The PDK used here is ASAP7 with modified .lib files: the timing, capacitance and power values were changed, while the .lef, .gds and wire RC files are unchanged. All results below are for the modified .lib, and differ from what the original PDK gives.

## config.mk

```make
export PLATFORM = asap7
export DESIGN_NAME = dac_demap_ser_flat
export DESIGN_NICKNAME = d
export VERILOG_FILES = /design/src/rtl/dac_demap_ser_if.sv /design/src/rtl/dac_demap_ser.sv /design/src/flat_wrapper.sv
export SDC_FILE = /design/constraint.sdc
export NUM_CORES = 1
export LEC_CHECK = 0
export BUFFER_PORTS_ARGS = -buffer_cell BUFx4_ASAP7_75t_R
export CORE_MARGIN = 1.2
export CORE_UTILIZATION = 55
export CORNER = TC
export DETAILED_ROUTE_END_ITERATION = 16
export GPL_ROUTABILITY_DRIVEN = 1
export MAX_ROUTING_LAYER = M5
export PLACE_DENSITY = 0.8
export SYNTH_ARGS = -nofsm -noshare
export SYNTH_HDL_FRONTEND = slang
export SYNTH_SLANG_ARGS = --single-unit
export TC_NLDM_LIB_FILES = /design/modified/asap7sc7p5t_AO_RVT_TT_nldm_211120.lib /design/modified/asap7sc7p5t_INVBUF_RVT_TT_nldm_220122.lib /design/modified/asap7sc7p5t_OA_RVT_TT_nldm_211120.lib /design/modified/asap7sc7p5t_SIMPLE_RVT_TT_nldm_211120.lib /design/modified/asap7sc7p5t_SEQ_RVT_TT_nldm_220123.lib
```

## constraint.sdc

```tcl
# times in ps, capacitances in fF
create_clock -name CLK_I -period 690 [get_ports CLK_I]
set_clock_uncertainty 20 [all_clocks]
set_input_delay 34.5 -clock CLK_I [delete_from_list [all_inputs] [get_ports CLK_I]]
set_output_delay 34.5 -clock CLK_I [all_outputs]
set_load 10 [all_outputs]
```

## src/rtl/dac_demap_ser_if.sv

```systemverilog
// -----------------------------------------------------------------------------
// dac_demap_ser_if
//   Bundles the two valid/ready streams of dac_demap_ser.
//   Input stream  : DATA_I (128-bit byte-planar DAC word), VALID_I, READY_O
//   Output stream : A_O, B_O (16-bit samples), IDX_O (sample index k),
//                   LAST_O (final pair of the word), VALID_O, READY_I
//   master : the side that sources DATA_I and sinks the sample pairs
//   slave  : the dac_demap_ser block itself
// -----------------------------------------------------------------------------
interface dac_demap_ser_if;
   logic [127:0] DATA_I;
   logic         VALID_I;
   logic         READY_O;
   logic [15:0]  A_O;
   logic [15:0]  B_O;
   logic [1:0]   IDX_O;
   logic         LAST_O;
   logic         VALID_O;
   logic         READY_I;

   modport master (
      output DATA_I, VALID_I, READY_I,
      input  READY_O, A_O, B_O, IDX_O, LAST_O, VALID_O
   );

   modport slave (
      input  DATA_I, VALID_I, READY_I,
      output READY_O, A_O, B_O, IDX_O, LAST_O, VALID_O
   );
endinterface

```

## src/rtl/dac_demap_ser.sv

```systemverilog
// -----------------------------------------------------------------------------
// dac_demap_ser
//   Inverse of the DAC byte-planar packer. Takes one 128-bit word holding four
//   samples each of channels A and B, rebuilds the 16-bit samples and emits
//   them as one A/B pair per cycle, four beats per word.
//
//   Word layout:
//     [127:96] = {A0h,A1h,A2h,A3h}   [95:64] = {A0l,A1l,A2l,A3l}
//     [63:32]  = {B0h,B1h,B2h,B3h}   [31:0]  = {B0l,B1l,B2l,B3l}
//
// Parameters
//   MSB_INV   : 1 inverts bit 15 of every restored sample
//   REV_ORDER : 1 emits sample 3 first and sample 0 last
//
// Ports
//   CLK_I      : clock
//   RSTN_I     : asynchronous active-low reset
//   bus        : dac_demap_ser_if.slave (input word stream + output pair stream)
//   WORD_CNT_O : number of fully emitted words, wraps at 2^32
// -----------------------------------------------------------------------------
module dac_demap_ser #(
   parameter bit MSB_INV   = 1'b0,
   parameter bit REV_ORDER = 1'b0
) (
   input  logic                  CLK_I,
   input  logic                  RSTN_I,
   dac_demap_ser_if.slave        bus,
   output logic [31:0]           WORD_CNT_O
);

   localparam logic [0:0] ST_IDLE = 1'b0;
   localparam logic [0:0] ST_SEND = 1'b1;

   logic [0:0]   state;
   logic         armed;      // low until the first edge after reset release
   logic [127:0] word_q;     // word currently being serialised
   logic [1:0]   beat_q;     // emission position n = 0..3
   logic [31:0]  word_cnt;

   logic [15:0]  a_q;
   logic [15:0]  b_q;
   logic [1:0]   idx_q;
   logic         last_q;
   logic         valid_q;

   logic         take;
   logic         last_take;
   logic         ready;
   logic         accept;
   logic [1:0]   next_beat;
   logic [1:0]   first_idx;
   logic [1:0]   next_idx;
   logic [31:0]  first_pair;
   logic [31:0]  next_pair;

   // Emission position -> sample index within the source word.
   function automatic logic [1:0] beat_to_idx(input logic [1:0] n);
      return REV_ORDER ? (2'd3 - n) : n;
   endfunction

   // Rebuild sample pair k from the byte-planar word; result is {A_k, B_k}.
   // The optional MSB flip sits here so both channels get the same treatment
   // before the value reaches the output register.
   function automatic logic [31:0] pick_pair(input logic [127:0] w,
                                             input logic [1:0]   k);
      logic [15:0] a;
      logic [15:0] b;
      a = '0;
      b = '0;
      for (int i = 0; i < 4; i++) begin
         if (k == 2'(i)) begin
            a = {w[127 - 8*i -: 8], w[95 - 8*i -: 8]};
            b = {w[63  - 8*i -: 8], w[31 - 8*i -: 8]};
         end
      end
      if (MSB_INV) begin
         a[15] = ~a[15];
         b[15] = ~b[15];
      end
      return {a, b};
   endfunction

   // NOTE: every signal driven here gets a value on every path (all plain
   // assigns), so no latch can be inferred.
   always_comb begin
      take       = valid_q & bus.READY_I;
      last_take  = take & last_q;
      // A new word is taken while idle, or on the same edge the final pair of
      // the current word leaves, which keeps full-rate streams bubble free.
      ready      = armed & ((state == ST_IDLE) | last_take);
      accept     = bus.VALID_I & ready;
      next_beat  = beat_q + 2'd1;
      first_idx  = beat_to_idx(2'd0);
      next_idx   = beat_to_idx(next_beat);
      first_pair = pick_pair(bus.DATA_I, first_idx);
      next_pair  = pick_pair(word_q, next_idx);
   end

   // NOTE: sequential state uses non-blocking assignments only, so every
   // register samples the pre-edge values computed above.
   always_ff @(posedge CLK_I or negedge RSTN_I) begin
      if (!RSTN_I) begin
         state    <= ST_IDLE;
         armed    <= 1'b0;
         // NOTE: the holding register is reset as well, so no stale word
         // from before a reset can ever be replayed.
         word_q   <= '0;
         beat_q   <= '0;
         word_cnt <= '0;
         a_q      <= '0;
         b_q      <= '0;
         idx_q    <= '0;
         last_q   <= 1'b0;
         valid_q  <= 1'b0;
      end else begin
         armed <= 1'b1;

         if (last_take) begin
            word_cnt <= word_cnt + 32'd1;
         end

         if (accept) begin
            // First pair comes straight from DATA_I so it is visible one
            // cycle after the accepting edge.
            word_q     <= bus.DATA_I;
            state      <= ST_SEND;
            beat_q     <= 2'd0;
            {a_q, b_q} <= first_pair;
            idx_q      <= first_idx;
            last_q     <= 1'b0;
            valid_q    <= 1'b1;
         end else if (take) begin
            if (last_q) begin
               state   <= ST_IDLE;
               valid_q <= 1'b0;
               last_q  <= 1'b0;
            end else begin
               beat_q     <= next_beat;
               {a_q, b_q} <= next_pair;
               idx_q      <= next_idx;
               last_q     <= (next_beat == 2'd3);
            end
         end
         // Stalled (valid but not ready): everything holds.
      end
   end

   assign bus.READY_O = ready;
   assign bus.A_O     = a_q;
   assign bus.B_O     = b_q;
   assign bus.IDX_O   = idx_q;
   assign bus.LAST_O  = last_q;
   assign bus.VALID_O = valid_q;
   assign WORD_CNT_O  = word_cnt;

endmodule

```

## src/flat_wrapper.sv

```systemverilog
// flat-port wrapper written by rule: the top's interface ports become plain ports
module dac_demap_ser_flat 
#(
   parameter bit MSB_INV   = 1'b0,
   parameter bit REV_ORDER = 1'b0
)
  (CLK_I, RSTN_I, WORD_CNT_O, bus_DATA_I, bus_VALID_I, bus_READY_I, bus_READY_O, bus_A_O, bus_B_O, bus_IDX_O, bus_LAST_O, bus_VALID_O);
  dac_demap_ser_if bus_i ();
  input  logic CLK_I;
  input  logic RSTN_I;
  output logic [31:0] WORD_CNT_O;
  input wire logic [$bits(bus_i.DATA_I)-1:0] bus_DATA_I;
  input wire logic [$bits(bus_i.VALID_I)-1:0] bus_VALID_I;
  input wire logic [$bits(bus_i.READY_I)-1:0] bus_READY_I;
  output wire logic [$bits(bus_i.READY_O)-1:0] bus_READY_O;
  output wire logic [$bits(bus_i.A_O)-1:0] bus_A_O;
  output wire logic [$bits(bus_i.B_O)-1:0] bus_B_O;
  output wire logic [$bits(bus_i.IDX_O)-1:0] bus_IDX_O;
  output wire logic [$bits(bus_i.LAST_O)-1:0] bus_LAST_O;
  output wire logic [$bits(bus_i.VALID_O)-1:0] bus_VALID_O;
  assign bus_i.DATA_I = bus_DATA_I;
  assign bus_i.VALID_I = bus_VALID_I;
  assign bus_i.READY_I = bus_READY_I;
  assign bus_READY_O = bus_i.READY_O;
  assign bus_A_O = bus_i.A_O;
  assign bus_B_O = bus_i.B_O;
  assign bus_IDX_O = bus_i.IDX_O;
  assign bus_LAST_O = bus_i.LAST_O;
  assign bus_VALID_O = bus_i.VALID_O;
  dac_demap_ser #(.MSB_INV(MSB_INV), .REV_ORDER(REV_ORDER)) u_core (.CLK_I(CLK_I), .RSTN_I(RSTN_I), .bus(bus_i), .WORD_CNT_O(WORD_CNT_O));
endmodule
```

## asap7_excerpts/config.mk

```make
# Excerpt of asap7/config.mk
# The design's config.mk overrides what is set with ?=.
export DONT_USE_CELLS          = *x1p*_ASAP7* *xp*_ASAP7*
export DONT_USE_CELLS          += SDF* ICG*
export IO_PLACER_H             ?= M4
export IO_PLACER_V             ?= M5
export MIN_ROUTING_LAYER       ?= M2
export MIN_CLK_ROUTING_LAYER   ?= M4
export MAX_ROUTING_LAYER       ?= M7
```

## asap7_excerpts/tech.lef

```lef
# Excerpt of asap7/lef/asap7_tech_1x_201209.lef
LAYER M2
  TYPE ROUTING ;
  DIRECTION HORIZONTAL ;
  WIDTH 0.018 ;
  PITCH 0.045 0.036 ;
END M2
LAYER M3
  TYPE ROUTING ;
  DIRECTION VERTICAL ;
  PITCH 0.036 ;
  WIDTH 0.018 ;
END M3
LAYER M4
  TYPE ROUTING ;
  DIRECTION HORIZONTAL ;
  PITCH 0.048 ;
  WIDTH 0.024 ;
END M4
LAYER M5
  TYPE ROUTING ;
  DIRECTION VERTICAL ;
  PITCH 0.048 ;
  WIDTH 0.024 ;
END M5
LAYER M6
  TYPE ROUTING ;
  DIRECTION HORIZONTAL ;
  PITCH 0.064 ;
  WIDTH 0.032 ;
END M6
LAYER M7
  TYPE ROUTING ;
  DIRECTION VERTICAL ;
  PITCH 0.064 ;
  WIDTH 0.032 ;
  TYPE ROUTING ;
  DIRECTION VERTICAL ;
END M7
# Excerpt of asap7/lef/asap7sc7p5t_28_R_1x_220121a.lef
SITE asap7sc7p5t
  CLASS CORE ;
  SIZE 0.054 BY 0.270 ;
END asap7sc7p5t
```

## asap7_excerpts/setRC.tcl

```tcl
# Excerpt of asap7/setRC.tcl
# Resistance in kohm and capacitance in fF, per um of wire. Final timing uses extracted values instead.
set_layer_rc -layer M2 -resistance 4.62311E-02 -capacitance 1.84542E-01
set_layer_rc -layer M3 -resistance 3.63251E-02 -capacitance 1.53955E-01
set_layer_rc -layer M4 -resistance 2.03083E-02 -capacitance 1.89434E-01
set_layer_rc -layer M5 -resistance 1.93005E-02 -capacitance 1.71593E-01
set_layer_rc -layer M6 -resistance 1.18619E-02 -capacitance 1.76146E-01
set_layer_rc -layer M7 -resistance 1.25311E-02 -capacitance 1.47030E-01
set_wire_rc -signal -resistance 3.23151E-02 -capacitance 1.73323E-01
set_wire_rc -clock -resistance 5.13971E-02 -capacitance 1.44549E-01
```

## asap7_excerpts/modified/cells.lib

```liberty
/* modified .lib: these are not the original PDK's values */
/* Excerpt of the modified library that the flow read. Cells: for some kinds of gate, the type with
   the most instances after synthesis of run 1. Some cells of the worst setup path after layout of
   run 1 are included. Delay tables are given for some arcs of that path, cut to the rows and
   columns near its slews and loads. Of an arc's conditions, only those that set its delay on the
   path are kept. Further tables are examples, with their first few index points only. Units and
   nominal conditions, the same in each file, are given once. Other cells, attributes and tables are
   omitted. */
/* /design/modified/asap7sc7p5t_AO_RVT_TT_nldm_211120.lib (modified) */
library (asap7sc7p5t_AO_RVT_TT_nldm_211120) {
  delay_model : table_lookup;
  capacitive_load_unit (1,ff);
  leakage_power_unit : "1pW";
  time_unit : "1ps";
  voltage_unit : "1V";
  nom_voltage : 0.7;
  lu_table_template (delay_template_7x7_x1) {
    variable_1 : input_net_transition;
    variable_2 : total_output_net_capacitance;
  }
  power_lut_template (power_template_7x7_x1) {
    variable_1 : input_transition_time;
    variable_2 : total_output_net_capacitance;
  }
  cell (AO21x1_ASAP7_75t_R) {
    area : 0.08748;
    leakage_power () {
      value : 88.5731;
    }
    pin (Y) {
      direction : output;
      function : "(A1 * A2) + (B)";
      internal_power () {
        related_pin : "B";
        when : "(!A1 * !A2)";
        rise_power (power_template_7x7_x1) {
          index_1 ("5, 10, 20");
          index_2 ("0.72, 1.44, 2.88");
          values ( \
            "0.118254, 0.122997, 0.126881", \
            "0.113387, 0.117862, 0.121888", \
            "0.108618, 0.11239, 0.11747" \
          );
        }
      }
    }
    pin (A1) {
      direction : input;
      capacitance : 0.617188;
    }
    pin (A2) {
      direction : input;
      capacitance : 0.632722;
    }
    pin (B) {
      direction : input;
      capacitance : 0.633518;
    }
  }
  cell (AOI21x1_ASAP7_75t_R) {
    area : 0.11664;
    pin (Y) {
      direction : output;
      function : "(!A1 * !B) + (!A2 * !B)";
      timing () {
        related_pin : "B";
        timing_sense : negative_unate;
        timing_type : combinational;
        when : "(A1 * !A2)";
        cell_rise (delay_template_7x7_x1) {
          index_1 ("160, 320");
          index_2 ("0.36, 0.72, 1.44");
          values ( \
            "31.8175, 36.6149, 44.9129", \
            "41.4963, 47.8526, 58.8166" \
          );
        }
      }
    }
    pin (A1) {
      direction : input;
      capacitance : 1.2349;
    }
    pin (A2) {
      direction : input;
      capacitance : 1.06925;
    }
    pin (B) {
      direction : input;
      capacitance : 1.25915;
    }
  }
}
/* /design/modified/asap7sc7p5t_INVBUF_RVT_TT_nldm_220122.lib (modified) */
library (asap7sc7p5t_INVBUF_RVT_TT_nldm_211120) {
  lu_table_template (delay_template_7x7_x1) {
    variable_1 : input_net_transition;
    variable_2 : total_output_net_capacitance;
  }
  cell (BUFx2_ASAP7_75t_R) {
    area : 0.0729;
    leakage_power () {
      value : 72.3058;
    }
    pin (Y) {
      direction : output;
      function : "A";
      timing () {
        related_pin : "A";
        timing_sense : positive_unate;
        timing_type : combinational;
        cell_rise (delay_template_7x7_x1) {
          index_1 ("10, 20");
          index_2 ("1.44, 2.88");
          values ( \
            "17.0444, 20.001", \
            "19.9869, 22.9635" \
          );
        }
      }
    }
    pin (A) {
      direction : input;
      capacitance : 0.646478;
    }
  }
  cell (INVx1_ASAP7_75t_R) {
    area : 0.04374;
    leakage_power () {
      value : 45.0197;
    }
    pin (Y) {
      direction : output;
      function : "!A";
      timing () {
        related_pin : "A";
        timing_sense : negative_unate;
        timing_type : combinational;
        cell_rise (delay_template_7x7_x1) {
          index_1 ("5, 10");
          index_2 ("0.72, 1.44");
          values ( \
            "6.07829, 8.6603", \
            "7.65544, 10.222" \
          );
        }
      }
    }
    pin (A) {
      direction : input;
      capacitance : 0.657124;
    }
  }
}
/* /design/modified/asap7sc7p5t_OA_RVT_TT_nldm_211120.lib (modified) */
library (asap7sc7p5t_OA_RVT_TT_nldm_211120) {
  lu_table_template (delay_template_7x7_x1) {
    variable_1 : input_net_transition;
    variable_2 : total_output_net_capacitance;
  }
  power_lut_template (power_template_7x7_x1) {
    variable_1 : input_transition_time;
    variable_2 : total_output_net_capacitance;
  }
  cell (OA211x2_ASAP7_75t_R) {
    area : 0.11664;
    leakage_power () {
      value : 104.574;
    }
    pin (Y) {
      direction : output;
      function : "(A1 * B * C) + (A2 * B * C)";
      timing () {
        related_pin : "A2";
        timing_sense : positive_unate;
        timing_type : combinational;
        cell_fall (delay_template_7x7_x1) {
          index_1 ("20, 40, 80");
          index_2 ("1.44, 2.88, 5.76");
          values ( \
            "42.2363, 46.9023, 54.3991", \
            "50.0957, 54.7039, 62.2038", \
            "62.887, 67.7313, 75.4406" \
          );
        }
      }
      internal_power () {
        related_pin : "C";
        when : "(!A1 * A2 * B)";
        rise_power (power_template_7x7_x1) {
          index_1 ("5, 10, 20");
          index_2 ("1.44, 2.88, 5.76");
          values ( \
            "0.191574, 0.197866, 0.205906", \
            "0.189567, 0.196001, 0.204594", \
            "0.188138, 0.194079, 0.202154" \
          );
        }
      }
    }
    pin (A1) {
      direction : input;
      capacitance : 0.502735;
    }
    pin (A2) {
      direction : input;
      capacitance : 0.532415;
    }
    pin (B) {
      direction : input;
      capacitance : 0.405626;
    }
    pin (C) {
      direction : input;
      capacitance : 0.416588;
    }
  }
}
/* /design/modified/asap7sc7p5t_SIMPLE_RVT_TT_nldm_211120.lib (modified) */
library (asap7sc7p5t_SIMPLE_RVT_TT_nldm_211120) {
  lu_table_template (delay_template_7x7_x1) {
    variable_1 : input_net_transition;
    variable_2 : total_output_net_capacitance;
  }
  cell (AND2x2_ASAP7_75t_R) {
    area : 0.08748;
    leakage_power () {
      value : 130.314;
    }
    pin (Y) {
      direction : output;
      function : "(A * B)";
      timing () {
        related_pin : "A";
        timing_sense : positive_unate;
        timing_type : combinational;
        cell_rise (delay_template_7x7_x1) {
          index_1 ("5, 10");
          index_2 ("1.44, 2.88");
          values ( \
            "18.6405, 22.0778", \
            "19.8025, 23.2294" \
          );
        }
      }
    }
    pin (A) {
      direction : input;
      capacitance : 0.45916;
    }
    pin (B) {
      direction : input;
      capacitance : 0.500006;
    }
  }
  cell (NAND2x1_ASAP7_75t_R) {
    area : 0.08748;
    leakage_power () {
      value : 87.5861;
    }
    pin (Y) {
      direction : output;
      function : "(!A) + (!B)";
      timing () {
        related_pin : "A";
        timing_sense : negative_unate;
        timing_type : combinational;
        cell_rise (delay_template_7x7_x1) {
          index_1 ("5, 10");
          index_2 ("0.72, 1.44");
          values ( \
            "6.4338, 8.27161", \
            "7.49735, 9.39548" \
          );
        }
      }
    }
    pin (A) {
      direction : input;
      capacitance : 1.16842;
    }
    pin (B) {
      direction : input;
      capacitance : 1.16859;
    }
  }
  cell (NOR2x1_ASAP7_75t_R) {
    area : 0.08748;
    leakage_power () {
      value : 53.3408;
    }
    pin (Y) {
      direction : output;
      function : "(!A * !B)";
      timing () {
        related_pin : "B";
        timing_sense : negative_unate;
        timing_type : combinational;
        cell_fall (delay_template_7x7_x1) {
          index_1 ("10, 20");
          index_2 ("1.44, 2.88");
          values ( \
            "12.465, 17.7604", \
            "16.0208, 21.4564" \
          );
        }
      }
    }
    pin (A) {
      direction : input;
      capacitance : 0.841142;
    }
    pin (B) {
      direction : input;
      capacitance : 0.854431;
    }
  }
  cell (OR2x2_ASAP7_75t_R) {
    area : 0.08748;
    pin (Y) {
      direction : output;
      function : "(A) + (B)";
      timing () {
        related_pin : "B";
        timing_sense : positive_unate;
        timing_type : combinational;
        cell_rise (delay_template_7x7_x1) {
          index_1 ("20, 40, 80");
          index_2 ("1.44, 2.88, 5.76");
          values ( \
            "27.2894, 31.2945, 38.5086", \
            "33.9232, 38.0138, 45.3019", \
            "43.0029, 47.25, 54.6091" \
          );
        }
      }
    }
    pin (A) {
      direction : input;
      capacitance : 0.582725;
    }
    pin (B) {
      direction : input;
      capacitance : 0.598879;
    }
  }
  cell (OR3x1_ASAP7_75t_R) {
    area : 0.08748;
    leakage_power () {
      value : 89.8957;
    }
    pin (Y) {
      direction : output;
      function : "(A) + (B) + (C)";
    }
    pin (A) {
      direction : input;
      capacitance : 0.680235;
    }
    pin (B) {
      direction : input;
      capacitance : 0.636021;
    }
    pin (C) {
      direction : input;
      capacitance : 0.63635;
    }
  }
  cell (TIEHIx1_ASAP7_75t_R) {
    area : 0.04374;
    leakage_power () {
      value : 0.84176;
    }
    pin (H) {
      direction : output;
      function : "1";
    }
  }
  cell (XNOR2x2_ASAP7_75t_R) {
    area : 0.16038;
    leakage_power () {
      value : 158.48;
    }
    pin (Y) {
      direction : output;
      function : "(A * B) + (!A * !B)";
      timing () {
        related_pin : "A";
        timing_sense : positive_unate;
        timing_type : combinational;
        when : "B";
        cell_rise (delay_template_7x7_x1) {
          index_1 ("5, 10");
          index_2 ("1.44, 2.88, 5.76");
          values ( \
            "16.5346, 19.3251, 24.1172", \
            "17.4064, 20.1965, 24.9896" \
          );
        }
      }
    }
    pin (A) {
      direction : input;
      capacitance : 0.87539;
    }
    pin (B) {
      direction : input;
      capacitance : 0.846313;
    }
  }
}
/* /design/modified/asap7sc7p5t_SEQ_RVT_TT_nldm_220123.lib (modified) */
library (asap7sc7p5t_SEQ_RVT_TT_nldm_220123) {
  lu_table_template (delay_template_7x7) {
    variable_1 : input_net_transition;
    variable_2 : total_output_net_capacitance;
  }
  power_lut_template (passive_power_template_7x1) {
    variable_1 : input_transition_time;
  }
  cell (DFFASRHQNx1_ASAP7_75t_R) {
    area : 0.37908;
    leakage_power () {
      value : 308.754;
    }
    pin (QN) {
      direction : output;
      function : "IQN";
      timing () {
        related_pin : "CLK";
        timing_sense : non_unate;
        timing_type : rising_edge;
        cell_rise (delay_template_7x7) {
          index_1 ("10, 20, 40");
          index_2 ("2.88, 5.76, 11.52");
          values ( \
            "72.7361, 88.1139, 114.578", \
            "76.4024, 91.7747, 118.261", \
            "82.4781, 97.8549, 124.315" \
          );
        }
      }
    }
    pin (CLK) {
      direction : input;
      capacitance : 0.430496;
      internal_power () {
        when : "(!D * !RESETN * !SETN * !QN)";
        rise_power (passive_power_template_7x1) {
          index_1 ("5, 10, 20");
          values ( \
            "0.371149, 0.36711, 0.360327" \
          );
        }
      }
    }
    pin (D) {
      direction : input;
      capacitance : 0.522361;
    }
    pin (RESETN) {
      direction : input;
      capacitance : 0.688005;
    }
    pin (SETN) {
      direction : input;
      capacitance : 1.00389;
    }
    ff (IQN,IQNN) {
      clear : "!SETN";
      clocked_on : "CLK";
      next_state : "!D";
      preset : "!RESETN";
    }
  }
}
```

(results with the modified .lib)
# Word-level counts from Yosys, hierarchy flattened
# Index checks and enable logic that the tools add are counted.
# W data, S select, Z words.
[totals]
ff_bits = 197
latchBits = 0
ramBits = 0
romBits = 0
inputBits = 132
out_inout_bits = 69
word_cells = 48
mem_count = 0
[op_classes]
add_sub_neg = 2
mul = 0
div_mod_pow = 0
magnitude_cmp = 0
eq_ne = 4
n_shift = 0
muxes = 23
bitwise_logic = 6
n_reduce_logical = 5
[op_table]
columns = ["op", "count"]
rows = [
  ["$mux W16", 14],
  ["$add A32 B1 Y32 const B", 1],
  ["$mux W1", 6],
  ["$mux W2", 3],
  ["$and A1 B1 Y1", 4],
  ["$eq A2 B2 Y1 const B", 2],
  ["$reduce_and A2 Y1", 2],
  ["$reduce_bool A2 Y1", 2],
  ["$add A2 B1 Y2 const B", 1],
  ["$eq A2 B1 Y1 const B", 1],
  ["$logic_not A2 Y1", 1],
  ["$ne A2 B2 Y1 const B", 1],
  ["$not A1 Y1", 1],
  ["$or A1 B1 Y1", 1],
]

# Logic depth before layout (Yosys ltp)
# Gate-level depths: netlist of run 1.
[logic_depth]
word_depth = 9
ltp_mapped = 8
depth_no_buf = 5

# Least setup slack after synthesis of run 1
# OpenSTA, ideal clock, no wires.
[synth_path]
kind = "register to register"
from = "register u_core.last_q, in the netlist u_core.bus.LAST_O"
to = "register u_core.word_cnt[19], in the netlist u_core.WORD_CNT_O[19]"
setup_ps = 30.1
arrival_time_ps = 306.0
setup_slack_ps = 333.9
stages_incl_launch_ff = 7
path_buffers = 1
period_less_slack_ps = 356.1
path_cell_list = "DFFASRHQNx1 OR2x2 OR3x2 OR4x1 BUFx3 OR4x1 XNOR2x1"
[synth_between]
elab_chain_cells = 1
[synth_rtl]
columns = ["item", "line", "source"]
rows = [
  ["start, declared", "dac_demap_ser.sv:43", "logic last_q;"],
  ["start signal, assigned", "dac_demap_ser.sv:141", "last_q <= (next_beat == 2'd3);"],
  ["$and A1 B1 Y1", "dac_demap_ser.sv:87", "last_take = take & last_q;"],
  ["end signal, assigned", "dac_demap_ser.sv:119", "word_cnt <= word_cnt + 32'd1;"],
  ["end, declared", "dac_demap_ser.sv:38", "logic [31:0] word_cnt;"],
]
# No other way between the ends.
# A chain may end at the register's enable or synchronous reset.

# Worst setup path after layout of run 1
[layout_path]
from = "register u_core.last_q, in the netlist u_core.bus.LAST_O"
to = "register u_core.a_q[0], in the netlist u_core.bus.A_O[0]"
[layout_between]
elab_chain_cells = 6
[layout_rtl]
columns = ["item", "line", "source"]
rows = [
  ["$and A1 B1 Y1", "dac_demap_ser.sv:87", ""],
  ["$or A1 B1 Y1", "dac_demap_ser.sv:90", "ready = armed & ((state == ST_IDLE) | last_take);"],
  ["$and A1 B1 Y1", "dac_demap_ser.sv:90", ""],
  ["$and A1 B1 Y1", "dac_demap_ser.sv:91", "accept = bus.VALID_I & ready;"],
  ["$ne A2 B2 Y1 (no line) / $reduce_bool A2 Y1 (equally long branches)", "--", ""],
  ["$reduce_and A2 Y1 (no line)", "--", ""],
  ["end signal, assigned", "dac_demap_ser.sv:128", "{a_q, b_q} <= first_pair;"],
  ["end signal, assigned", "dac_demap_ser.sv:139", "{a_q, b_q} <= next_pair;"],
  ["end, declared", "dac_demap_ser.sv:40", "logic [15:0] a_q;"],
]
# Parallel ways exist; a longest one is shown, timed or not.

# Use of the excerpt's cells after synthesis of run 1
[synth_cell_usage]
columns = ["cell", "count", "total_area_um2"]
rows = [
  ["DFFASRHQNx1", 197, 74.679],
  ["INVx1", 136, 5.949],
  ["AO21x1", 124, 10.848],
  ["NAND2x1", 70, 6.124],
  ["NOR2x1", 67, 5.861],
  ["AND2x2", 66, 5.774],
  ["OA211x2", 65, 7.582],
  ["BUFx2", 65, 4.738],
  ["OR3x1", 53, 4.636],
  ["AOI21x1", 33, 3.849],
  ["XNOR2x2", 28, 4.491],
  ["OR2x2", 5, 0.437],
  ["TIEHIx1", 1, 0.044],
  ["other types (10)", 71, 7.917],
  ["total", 981, 142.928],
]

# Slew, load and delay along the final worst setup path of run 1
# Loads are pin plus wire capacitance. Wire resistance can move a delay away from a plain table lookup.
[layout_launch]
kind = "register to register"
launch_clk_at_ps = 80.1
[layout_arcs]
columns = ["cell", "arc", "edge_in_out", "wire_delay_in_ps", "input_transition_ps", "output_load_fF", "cell_delay_ps", "out_arrival_ps"]
rows = [
  ["DFFASRHQNx1", "CLK to QN", "rise to rise", 0.0, 15.2, 3.43, 77.5, 157.6],
  ["OR2x2", "B to Y", "rise to rise", 0.2, 48.7, 2.40, 38.5, 196.3],
  ["NOR2x1", "B to Y", "rise to fall", 0.3, 19.2, 1.57, 16.2, 212.8],
  ["OA211x2", "A2 to Y", "fall to fall", 0.2, 23.2, 4.01, 50.9, 263.8],
  ["BUFx10", "A to Y", "fall to fall", 0.3, 29.8, 97.06, 35.8, 300.0],
  ["AOI21x1", "B to Y", "fall to rise", 71.5, 227.0, 0.65, 40.2, 411.7],
  ["AO32x1", "B2 to Y", "rise to rise", 0.0, 49.4, 0.71, 35.5, 447.2],
  ["BUFx2", "A to Y", "rise to rise", 0.0, 16.2, 0.58, 17.1, 464.3],
]
[layout_path_end]
arrival_time_ps = 464.3
required_ps = 729.6
setup_slack_ps = 265.3

(results with the modified .lib)
==> flow_summary.toml, run 1 <==
[status]
status = "finished clean"

[finish]
area_growth_pct = 42.6
nNetsFinal = 1836
layout_common_cells = "BUFx2, BUFx4, TIEHIx1"
drive_above_1_share = 0.454
stdcell_area_sq_um = 204
layout_commonest_cell = "BUFx2"
n_antenna_cell = 0
layoutNonFillerInstCount = 1834

[cts]
clk_pin_slew_worst_paths_ps = 17
cts_root_buf = "BUFx4"
cts_setup_buffers = 0
cts_buffers = 17
clock_path_buffers = 2
clkLatencyLatePin_ps = 83
ctsHoldBuffers = 295
cts.sinks = 197
h-tree-depth = 4
cts_tree = "done"

[sta]
max-slew-margin-rel = 0.214
fin_tns_setup_ps = 0
rsz0062_at_grt = "false"
hold_ws_ps = 3.12
fmax_mhz = 2350
timing.final.crit_share = 0.616
worstMarginPinSlew_ps = 252
finalHoldViolCount = 0
slew_viol_final = 0
setup_viol = 0
period_needed_ps = 425

[power]
p_sw_uw = 769
power.share.switching = 0.337
power.internal_uw = 1510
powerDensity_nw_per_um2 = 11200
p_leak_uw = 0.108
clkPwrFrac = 0.127
p_comb_frac = 0.496
ir_drop_v = 0.00584
power_frac_seq = 0.377

[placement]
io_buffers = 200
dp.cells = 1441
dp_hpwl_microns = 2060
globalplace.congestion = 0.592
post_dp_cell_area_sq_um = 172

[drt]
drt_first_pass_iters = 4
drtIter0Drc = 313
vias = 12083
wire_per_inst_microns = 1.95
drc_errors = 0
antenna_left = 0
vias_per_cell = 6.59
routed_wirelength_microns = 3580

[setup_path]
slowest_stage = "DFFASRHQNx1"
path_cells = "OR2x2 -> NOR2x1 -> OA211x2 -> BUFx10 -> AOI21x1 -> AO32x1 -> BUFx2"
critPathRequiredTime_ps = 730
path_class = "reg2reg"
end_kind = "flip-flop"
crit_arrival_ps = 464
cp_max_fo = 106
cp_slowest_stage_delay_ps = 78
worstSetupStartpointType = "flip-flop"

[synthesis]
syn_inst = 981
synth.distinct_cells = 23
yosysTopAreaCell = "DFFASRHQNx1"
syn-mean-instance-area_sq_um = 0.146
yosysTopAreaCellShare = 0.522
ys_seq_area_frac = 0.522
ys_ff_latch = 197
ys.warnings.count = 1
synth_area_leaders = "DFFASRHQNx1, AO21x1, OA211x2"
syn_area_sq_um = 143

[floorplan]
die-area_sq_um = 343
die_y_microns = 18.5
rows = 59
core_area_sq_um = 255
io_pins = 201
die_x_microns = 18.5
start_util = 0.559

[global_route]
grt_pass1_wl_microns = 5420
grt_pass1_vias = 10986
globalRouteTotalUtil = 0.155
grt.overflow.total = 0
grt_max_degree = 107

[job]
cap_violations = 0

[min_path]
hold_class = "in2async"
==> per-stage QoR <==
stage	power [uW]	util	worst slack, ps
floorplan	1610	-	334
global placement	1780	0.673	313
detailed placement	1790	0.673	309
CTS	2250	0.779	306
global route	2330	0.798	278
finish	2280	0.798	265
==> cell usage after synthesis <==
library cell / count
AND3x1: 1
AO21x1: 124
BUFx2: 65
NOR2x1: 67
OR2x2: 5
OA211x2: 65
NAND2x1: 70
OA21x2: 9
TIEHIx1: 1
DFFASRHQNx1: 197
OAI21x1: 1
BUFx3: 2
INVx1: 136
OR5x1: 2
XNOR2x2: 28
AOI21x1: 33
AND4x1: 1
XNOR2x1: 3
OR3x2: 1
AND2x2: 66
AO32x1: 31
OR3x1: 53
OR4x1: 20
==> logic make-up after synthesis <==
family,Yosys count,share of synthesized area
compound gates,263,0.188
simple gates,286,0.178
other cells,1,0.000306
xor+xnor,31,0.0351
buf+inv,203,0.0760
flops,197,0.522
==> state kept, by name, indices dropped and copies added (netlist names) <==
name	cells
u_core.bus.B_O	16
u_core.armed	1
u_core.bus.VALID_O	1
u_core.bus.LAST_O	1
u_core.beat_q	2
u_core.word_q	128
u_core.WORD_CNT_O	32
u_core.bus.A_O	16
==> area by class of cell <==
cell class,count,area (sq um)
clock buffers,19,3.56
tie cells,198,8.66
clock inverters,12,2.00
well taps,118,3.44
fillers,1112,51.6
inverters,136,5.95
flip-flops and latches,197,74.7
multi-input cells,580,57.3
repair buffers,574,48.2
==> power groups by stage <==
stage | sequential (uW) | combinational, uW | clock (uW)
2_1_floorplan | 856 | 756 | 0
3_3_place_gp | 865 | 919 | 0
3_5_place_dp | 867 | 926 | 0
4_1_cts | 857 | 1100 | 289
5_1_grt | 867 | 1170 | 299
6_report | 859 | 1130 | 289
==> worst max-delay path: cells and delay by family (launching register included) <==
kind	cells	cell delay (ps)
simple gates	2	55
compound gates	3	127
flops	1	78
buf+inv	2	53
==> final timing paths <==
check,start,end,slack (ps),depth (start not counted)
setup / recovery,u_core.bus.LAST_O,u_core.bus.A_O[0],265,7
min in group CLK_I,bus_DATA_I[104],u_core.word_q[104],5,5
max in group asynchronous,RSTN_I,u_core.word_q[18],549,6
setup reg to reg,u_core.bus.LAST_O,u_core.bus.A_O[0],265,7
hold / removal,RSTN_I,u_core.word_q[92],3,6
hold reg to reg,u_core.WORD_CNT_O[31],u_core.WORD_CNT_O[31],53,2
==> routing by layer <==
layer	GRT usage	vias to the layer above	wire length [microns]
M5	0.0347	0	142
M7	-	-	0
M2	0.284	6452	1180
M1	-	4486	-
M6	-	0	0
M4	0.0258	148	448
M3	0.239	997	1810
No activity file was read; power rests on OpenSTA's default activity.
==> run 2, diff against run 1 <==
CORE_UTILIZATION = 51   (was 55)
PLACE_DENSITY = 0.78   (was 0.8)
clock period = 390 ps   (was 690 ps; I/O delays follow)
(results with the modified .lib)
==> run 2 against run 1 <==
The run now ends with setup timing unresolved. Sequential cell count unchanged. Total power up 82%. Wire length up 14%. Via count up 8.1%. Highest routed layer unchanged. Sequential share of layout area down 2.1 points. Register-to-register slack worse by 300 ps. Critical path depth up 1.
==> flow_summary.toml, run 2 (synthesis results as in run 1) <==
[floorplan]
rows = 61
start_util = 0.520
die_y_microns = 19.1
core_area_sq_um = 275
die_x_microns = 19.1
io_pins = 201
die-area_sq_um = 366

[drt]
wire_per_inst_microns = 2.04
routed_wirelength_microns = 4070
drt_first_pass_iters = 4
vias = 13058
antenna_left = 0
vias_per_cell = 6.55
drtIter0Drc = 478
drc_errors = 0

[cts]
cts_buffers = 17
h-tree-depth = 4
clkLatencyLatePin_ps = 86
cts.sinks = 197
clk_pin_slew_worst_paths_ps = 18
cts_tree = "done"
clock_path_buffers = 2
cts_root_buf = "BUFx4"

[power]
ir_drop_v = 0.0129
p_leak_uw = 0.116
powerDensity_nw_per_um2 = 19200

[setup_path]
path_buf_inv = 3
path_cells = "OR2x2 -> NOR2x1 -> OA211x2 -> BUFx3 -> BUFx12f -> AOI21x1 -> AO32x1 -> BUFx2"
cp_slowest_stage_delay_ps = 75
cp_max_fo = 84
crit_arrival_ps = 468
end_kind = "flip-flop"
worstSetupStartpointType = "flip-flop"
slowest_stage = "DFFASRHQNx1"
crit_family = "compound AO/OA/AOI/OAI gates"
critPathRequiredTime_ps = 433
path_class = "reg2reg"

[sta]
fmax_mhz = 2350
timing.final.crit_share = 1.09
setup_ws_ps = -35.1
period_needed_ps = 425
setup_viol = 33
slew_viol_final = 0
finalHoldViolCount = 0
fin_tns_setup_ps = -483
max-slew-margin-rel = 0.383
worstMarginPinSlew_ps = 197

[placement]
globalplace.congestion = 0.601
io_buffers = 200
dp_hpwl_microns = 2160
pre_cts_slack_ps = 32.0

[global_route]
grt.overflow.total = 0
grt_pass1_vias = 11116
globalRouteTotalUtil = 0.151
grt_pass1_wl_microns = 5540
grt_max_degree = 98

[finish]
largest_reg_flops = 128
area_growth_pct = 51.3
regMostFlops = "u_core.word_q"
n_antenna_cell = 0
drive_above_1_share = 0.500
layout_common_cells = "BUFx2, BUFx4, TIEHIx1"
nNetsFinal = 1992
layout_commonest_cell = "BUFx2"
fillers = 1101

[status]
violations = "setup timing"
status = "finished, violations left"

[job]
cap_violations = 0

[min_path]
hold_class = "in2reg"
run 2: changes by cell type in the layout (fill, tap and decap cells not counted), sizes merged:
cell,delta
BUF,+157
run 2: per-layer routing:
layer,up-vias,track usage,wire (microns)
M1,4800,-,-
M2,6968,0.263,1250
M3,1131,0.242,2160
M4,159,0.0299,482
M5,0,0.0334,182
M6,0,-,0
M7,-,-,0
run 2: worst register-to-register path, stage delays in order, from the launching register on:
cell         delay [ps]
DFFASRHQNx1          75
OR2x2                36
NOR2x1               15
OA211x2              51
BUFx3                27
BUFx12f              24
AOI21x1              98
AO32x1               38
BUFx2                19
run 2: per-stage QoR:
stage / utilization / instances / power [uW] / instance area (sq um) / hold WS (ps)
2_1_floorplan: - / 1178 / 2850 / 152 / -23.6
3_3_place_gp: 0.631 / 1456 / 3180 / 173 / 31.1
3_5_place_dp: 0.631 / 1456 / 3200 / 173 / 31.2
4_1_cts: 0.732 / 1788 / 4020 / 201 / -44.9
5_1_grt: 0.787 / 1995 / 4240 / 216 / -0.581
6_report: 0.787 / 1995 / 4150 / 216 / 0.835
run 2: where the power goes:
group / switching, uW / internal [uW]
Clock: 232 / 286
Sequential: 191 / 1330
Combinational: 976 / 1130
Total: 1400 / 2750
run 2: area by class of cell:
type / count / area, sq um / share of cell area
Multi-Input combinational cell: 580 / 57.3 / 0.265
Inverter: 136 / 5.95 / 0.0275
Timing Repair Buffer: 730 / 60.4 / 0.279
Tie cell: 198 / 8.66 / 0.0400
Tap cell: 122 / 3.56 / 0.0164
Sequential cell: 197 / 74.7 / 0.345
Clock buffer: 20 / 3.67 / 0.0170
Clock inverter: 12 / 1.97 / 0.00910
run 2: repair_timing:
item | CTS | global route
endpoints found under the hold margin | 255 | 161
hold buffers | 300 | 205
setup buffers | 0 | 2
endpoints found under the setup margin | 0 | 38
run 2: worst paths after layout:
kind                                       start               endpoint  slack (ps)  depth (start not counted)
hold / removal                       bus_VALID_I      u_core.bus.A_O[1]         0.8                          4
setup / recovery              u_core.bus.VALID_O      u_core.bus.A_O[8]         -35                          8
min in group asynchronous                 RSTN_I   u_core.WORD_CNT_O[1]           2                          6
hold reg to reg            u_core.WORD_CNT_O[28]  u_core.WORD_CNT_O[28]          55                          2
setup reg to reg              u_core.bus.VALID_O      u_core.bus.A_O[8]         -35                          8
max in group asynchronous                 RSTN_I      u_core.word_q[55]         268                          6
==> run 3, diff against run 2 <==
ABC_AREA = 1   (was default)
CORE_UTILIZATION = 52   (was 51)
REMOVE_ABC_BUFFERS = 1   (was default)
(results with the modified .lib)
==> run 3 against run 2 <==
The run now ends clean. Sequential power grew 7%. Sequential share of layout area shrank 3.5 points. Synthesized cell count grew 25%. Global-route usage shrank 0.50 points. Core utilization shrank 1.8 points. Total power grew 7.9%. Largest power group unchanged.
==> flow_summary.toml, run 3 <==
[cts]
cts.sinks = 197
cts_tree = "done"
clk_pin_slew_worst_paths_ps = 16
h-tree-depth = 4
clock_path_buffers = 2
clkLatencyLatePin_ps = 85
cts_root_buf = "BUFx4"
cts_buffers = 17
post_cts_resized = 0
cts_setup_buffers = 0

[setup_path]
cp_max_fo = 82
critPathRequiredTime_ps = 432
crit_arrival_ps = 428
cpMostUsedCell = "NAND3x2"
slowest_stage = "DFFASRHQNx1"
cp_slowest_stage_delay_ps = 80
end_kind = "flip-flop"
path_cells = "INVx3 -> NAND3x2 -> NAND2x2 -> NAND3x2 -> BUFx6f -> OA21x2 -> BUFx2"
path_buf_inv = 3
path_class = "reg2reg"
crit_family = "flip-flops"
worstSetupStartpointType = "flip-flop"

[global_route]
grt_max_degree = 83
grt.overflow.total = 0
grt_pass1_vias = 12223
grt_pass1_wl_microns = 5990
globalRouteTotalUtil = 0.146

[synthesis]
async_flop_share = 1.00
synth_area_leaders = "DFFASRHQNx1, NAND2x1, OA21x2"
syn_area_sq_um = 166
synth_simple_gate_area_frac = 0.317
synth_flop_cell = "DFFASRHQNx1"
synth-compound-area-share = 0.105
ys.warnings.count = 1
ys_seq_area_frac = 0.450
ys_ff_latch = 197
synth_comb_area_leader = "simple AND/OR/NAND/NOR gates"
synth.most_common_cell = "NAND2x1"
syn-mean-instance-area_sq_um = 0.135
synthTopCellsByCount = "NAND2x1, INVx1, DFFASRHQNx1"
yosysTopAreaCellShare = 0.450
yosysTopAreaCell = "DFFASRHQNx1"
synth.distinct_cells = 28
synth_xor_area_frac = 0.0280
synth_adder_area_share = 0
syn_inst = 1231

[power]
p_comb_frac = 0.524
power.internal_uw = 2780
clkPwrFrac = 0.114
power.share.switching = 0.378
ir_drop_v = 0.00605
power_frac_seq = 0.362
p_leak_uw = 0.140
powerDensity_nw_per_um2 = 18600
p_sw_uw = 1690

[sta]
rsz0062_at_grt = "false"
finalHoldViolCount = 0
slew_viol_final = 0
hold_ws_ps = 3.40
fmax_mhz = 2590
period_needed_ps = 387
max-slew-margin-rel = 0.161
setup_viol = 0
timing.final.crit_share = 0.992
worstMarginPinSlew_ps = 269

[drt]
routed_wirelength_microns = 4220
drc_errors = 0
drt_first_pass_iters = 6
vias_per_cell = 6.01
drtIter0Drc = 241
antenna_left = 0
wire_per_inst_microns = 1.82
vias = 13921

[finish]
area_growth_pct = 44.9
regMostFlops = "u_core.word_q"
layout_common_cells = "BUFx2, NAND2x1, INVx1"
layoutNonFillerInstCount = 2315
layout_commonest_cell = "BUFx2"
n_antenna_cell = 0
drive_above_1_share = 0.447
nNetsFinal = 2306
largest_reg_flops = 128
stdcell_area_sq_um = 241

[job]
cap_violations = 0

[placement]
dp.cells = 1725
dp_hpwl_microns = 2340
post_dp_cell_area_sq_um = 195
globalplace.congestion = 0.600
io_buffers = 200

[floorplan]
die_x_microns = 20.3
rows = 65
core_area_sq_um = 313
start_util = 0.531
io_pins = 201
die-area_sq_um = 411
die_y_microns = 20.3

[min_path]
hold_class = "in2reg"

[status]
status = "finished clean"
==> run 3: cell types whose count changed after synthesis, sizes merged, moves of 61 or more <==
| cell | delta |
|---|---|
| NAND2 | +350 |
| AO21 | -120 |
| INV | +107 |
| AND2 | -61 |
| OA21 | +89 |
| OA211 | -65 |
==> run 3: power by group through the flow <==
| stage | combinational [uW] | sequential (uW) | clock (uW) |
|---|---|---|---|
| 2_1_floorplan | 1540 | 1610 | 0 |
| 3_3_place_gp | 1870 | 1620 | 0 |
| 3_5_place_dp | 1890 | 1630 | 0 |
| 4_1_cts | 2190 | 1610 | 511 |
| 5_1_grt | 2440 | 1630 | 529 |
| 6_report | 2340 | 1620 | 510 |
==> run 3: cells by family after synthesis <==
family          after synthesis
simple gates                550
xor+xnor                     29
flops                       197
buf+inv                     292
compound gates              162
other cells                   1
==> run 3: tightest hold or removal path, cell delays in order <==
cell,delay (ps)
BUFx2,14
BUFx4,22
BUFx2,17
NAND2x1,7
BUFx2,17
OAI21x1,9
BUFx2,16
==> run 3: timing repair <==
item	CTS	global route
setup endpoints to repair	0	0
hold buffers	354	206
endpoints found under the hold margin	258	145
==> run 3: worst paths after layout <==
path                       cells past startpoint            endpoint               from  slack [ps]
max                                            7    u_core.word_q[3]  u_core.bus.LAST_O           3
min                                            7   u_core.word_q[94]     bus_DATA_I[94]           3
max reg2reg                                    7    u_core.word_q[3]  u_core.bus.LAST_O           3
min reg2reg                                    3   u_core.bus.B_O[6]  u_core.bus.B_O[6]          49
max in group asynchronous                      6   u_core.word_q[92]             RSTN_I         249
min in group asynchronous                      6  u_core.word_q[122]             RSTN_I          17
==> run 3: final cells by class <==
class / count / area (sq um)
sequential: 197 / 74.7
tie: 198 / 8.66
multi-input combinational: 741 / 74.7
tap: 130 / 3.79
clock inverter: 7 / 0.525
timing repair buffer: 776 / 63.2
inverter: 243 / 11.2
fill: 1358 / 72.1
clock buffer: 23 / 3.98
==> run 3: metal layers <==
layer,vias up,wire length [microns],global-route usage
M5,0,132,0.0286
M3,938,2330,0.242
M7,-,0,-
M2,7515,1370,0.250
M4,142,388,0.0255
M6,0,0,-
M1,5326,-,-
==> run 3: stage by stage <==
stage / TNS (ps) / worst slack (ps) / total power [uW] / utilization
after floorplan: -42012 / -418 / 3150 / -
after global placement: 0 / 63.2 / 3500 / 0.625
after detailed placement: 0 / 44.9 / 3520 / 0.625
after CTS: 0 / 48.8 / 4310 / 0.721
after global routing: 0 / 10.5 / 4600 / 0.769
final: 0 / 3.24 / 4470 / 0.769
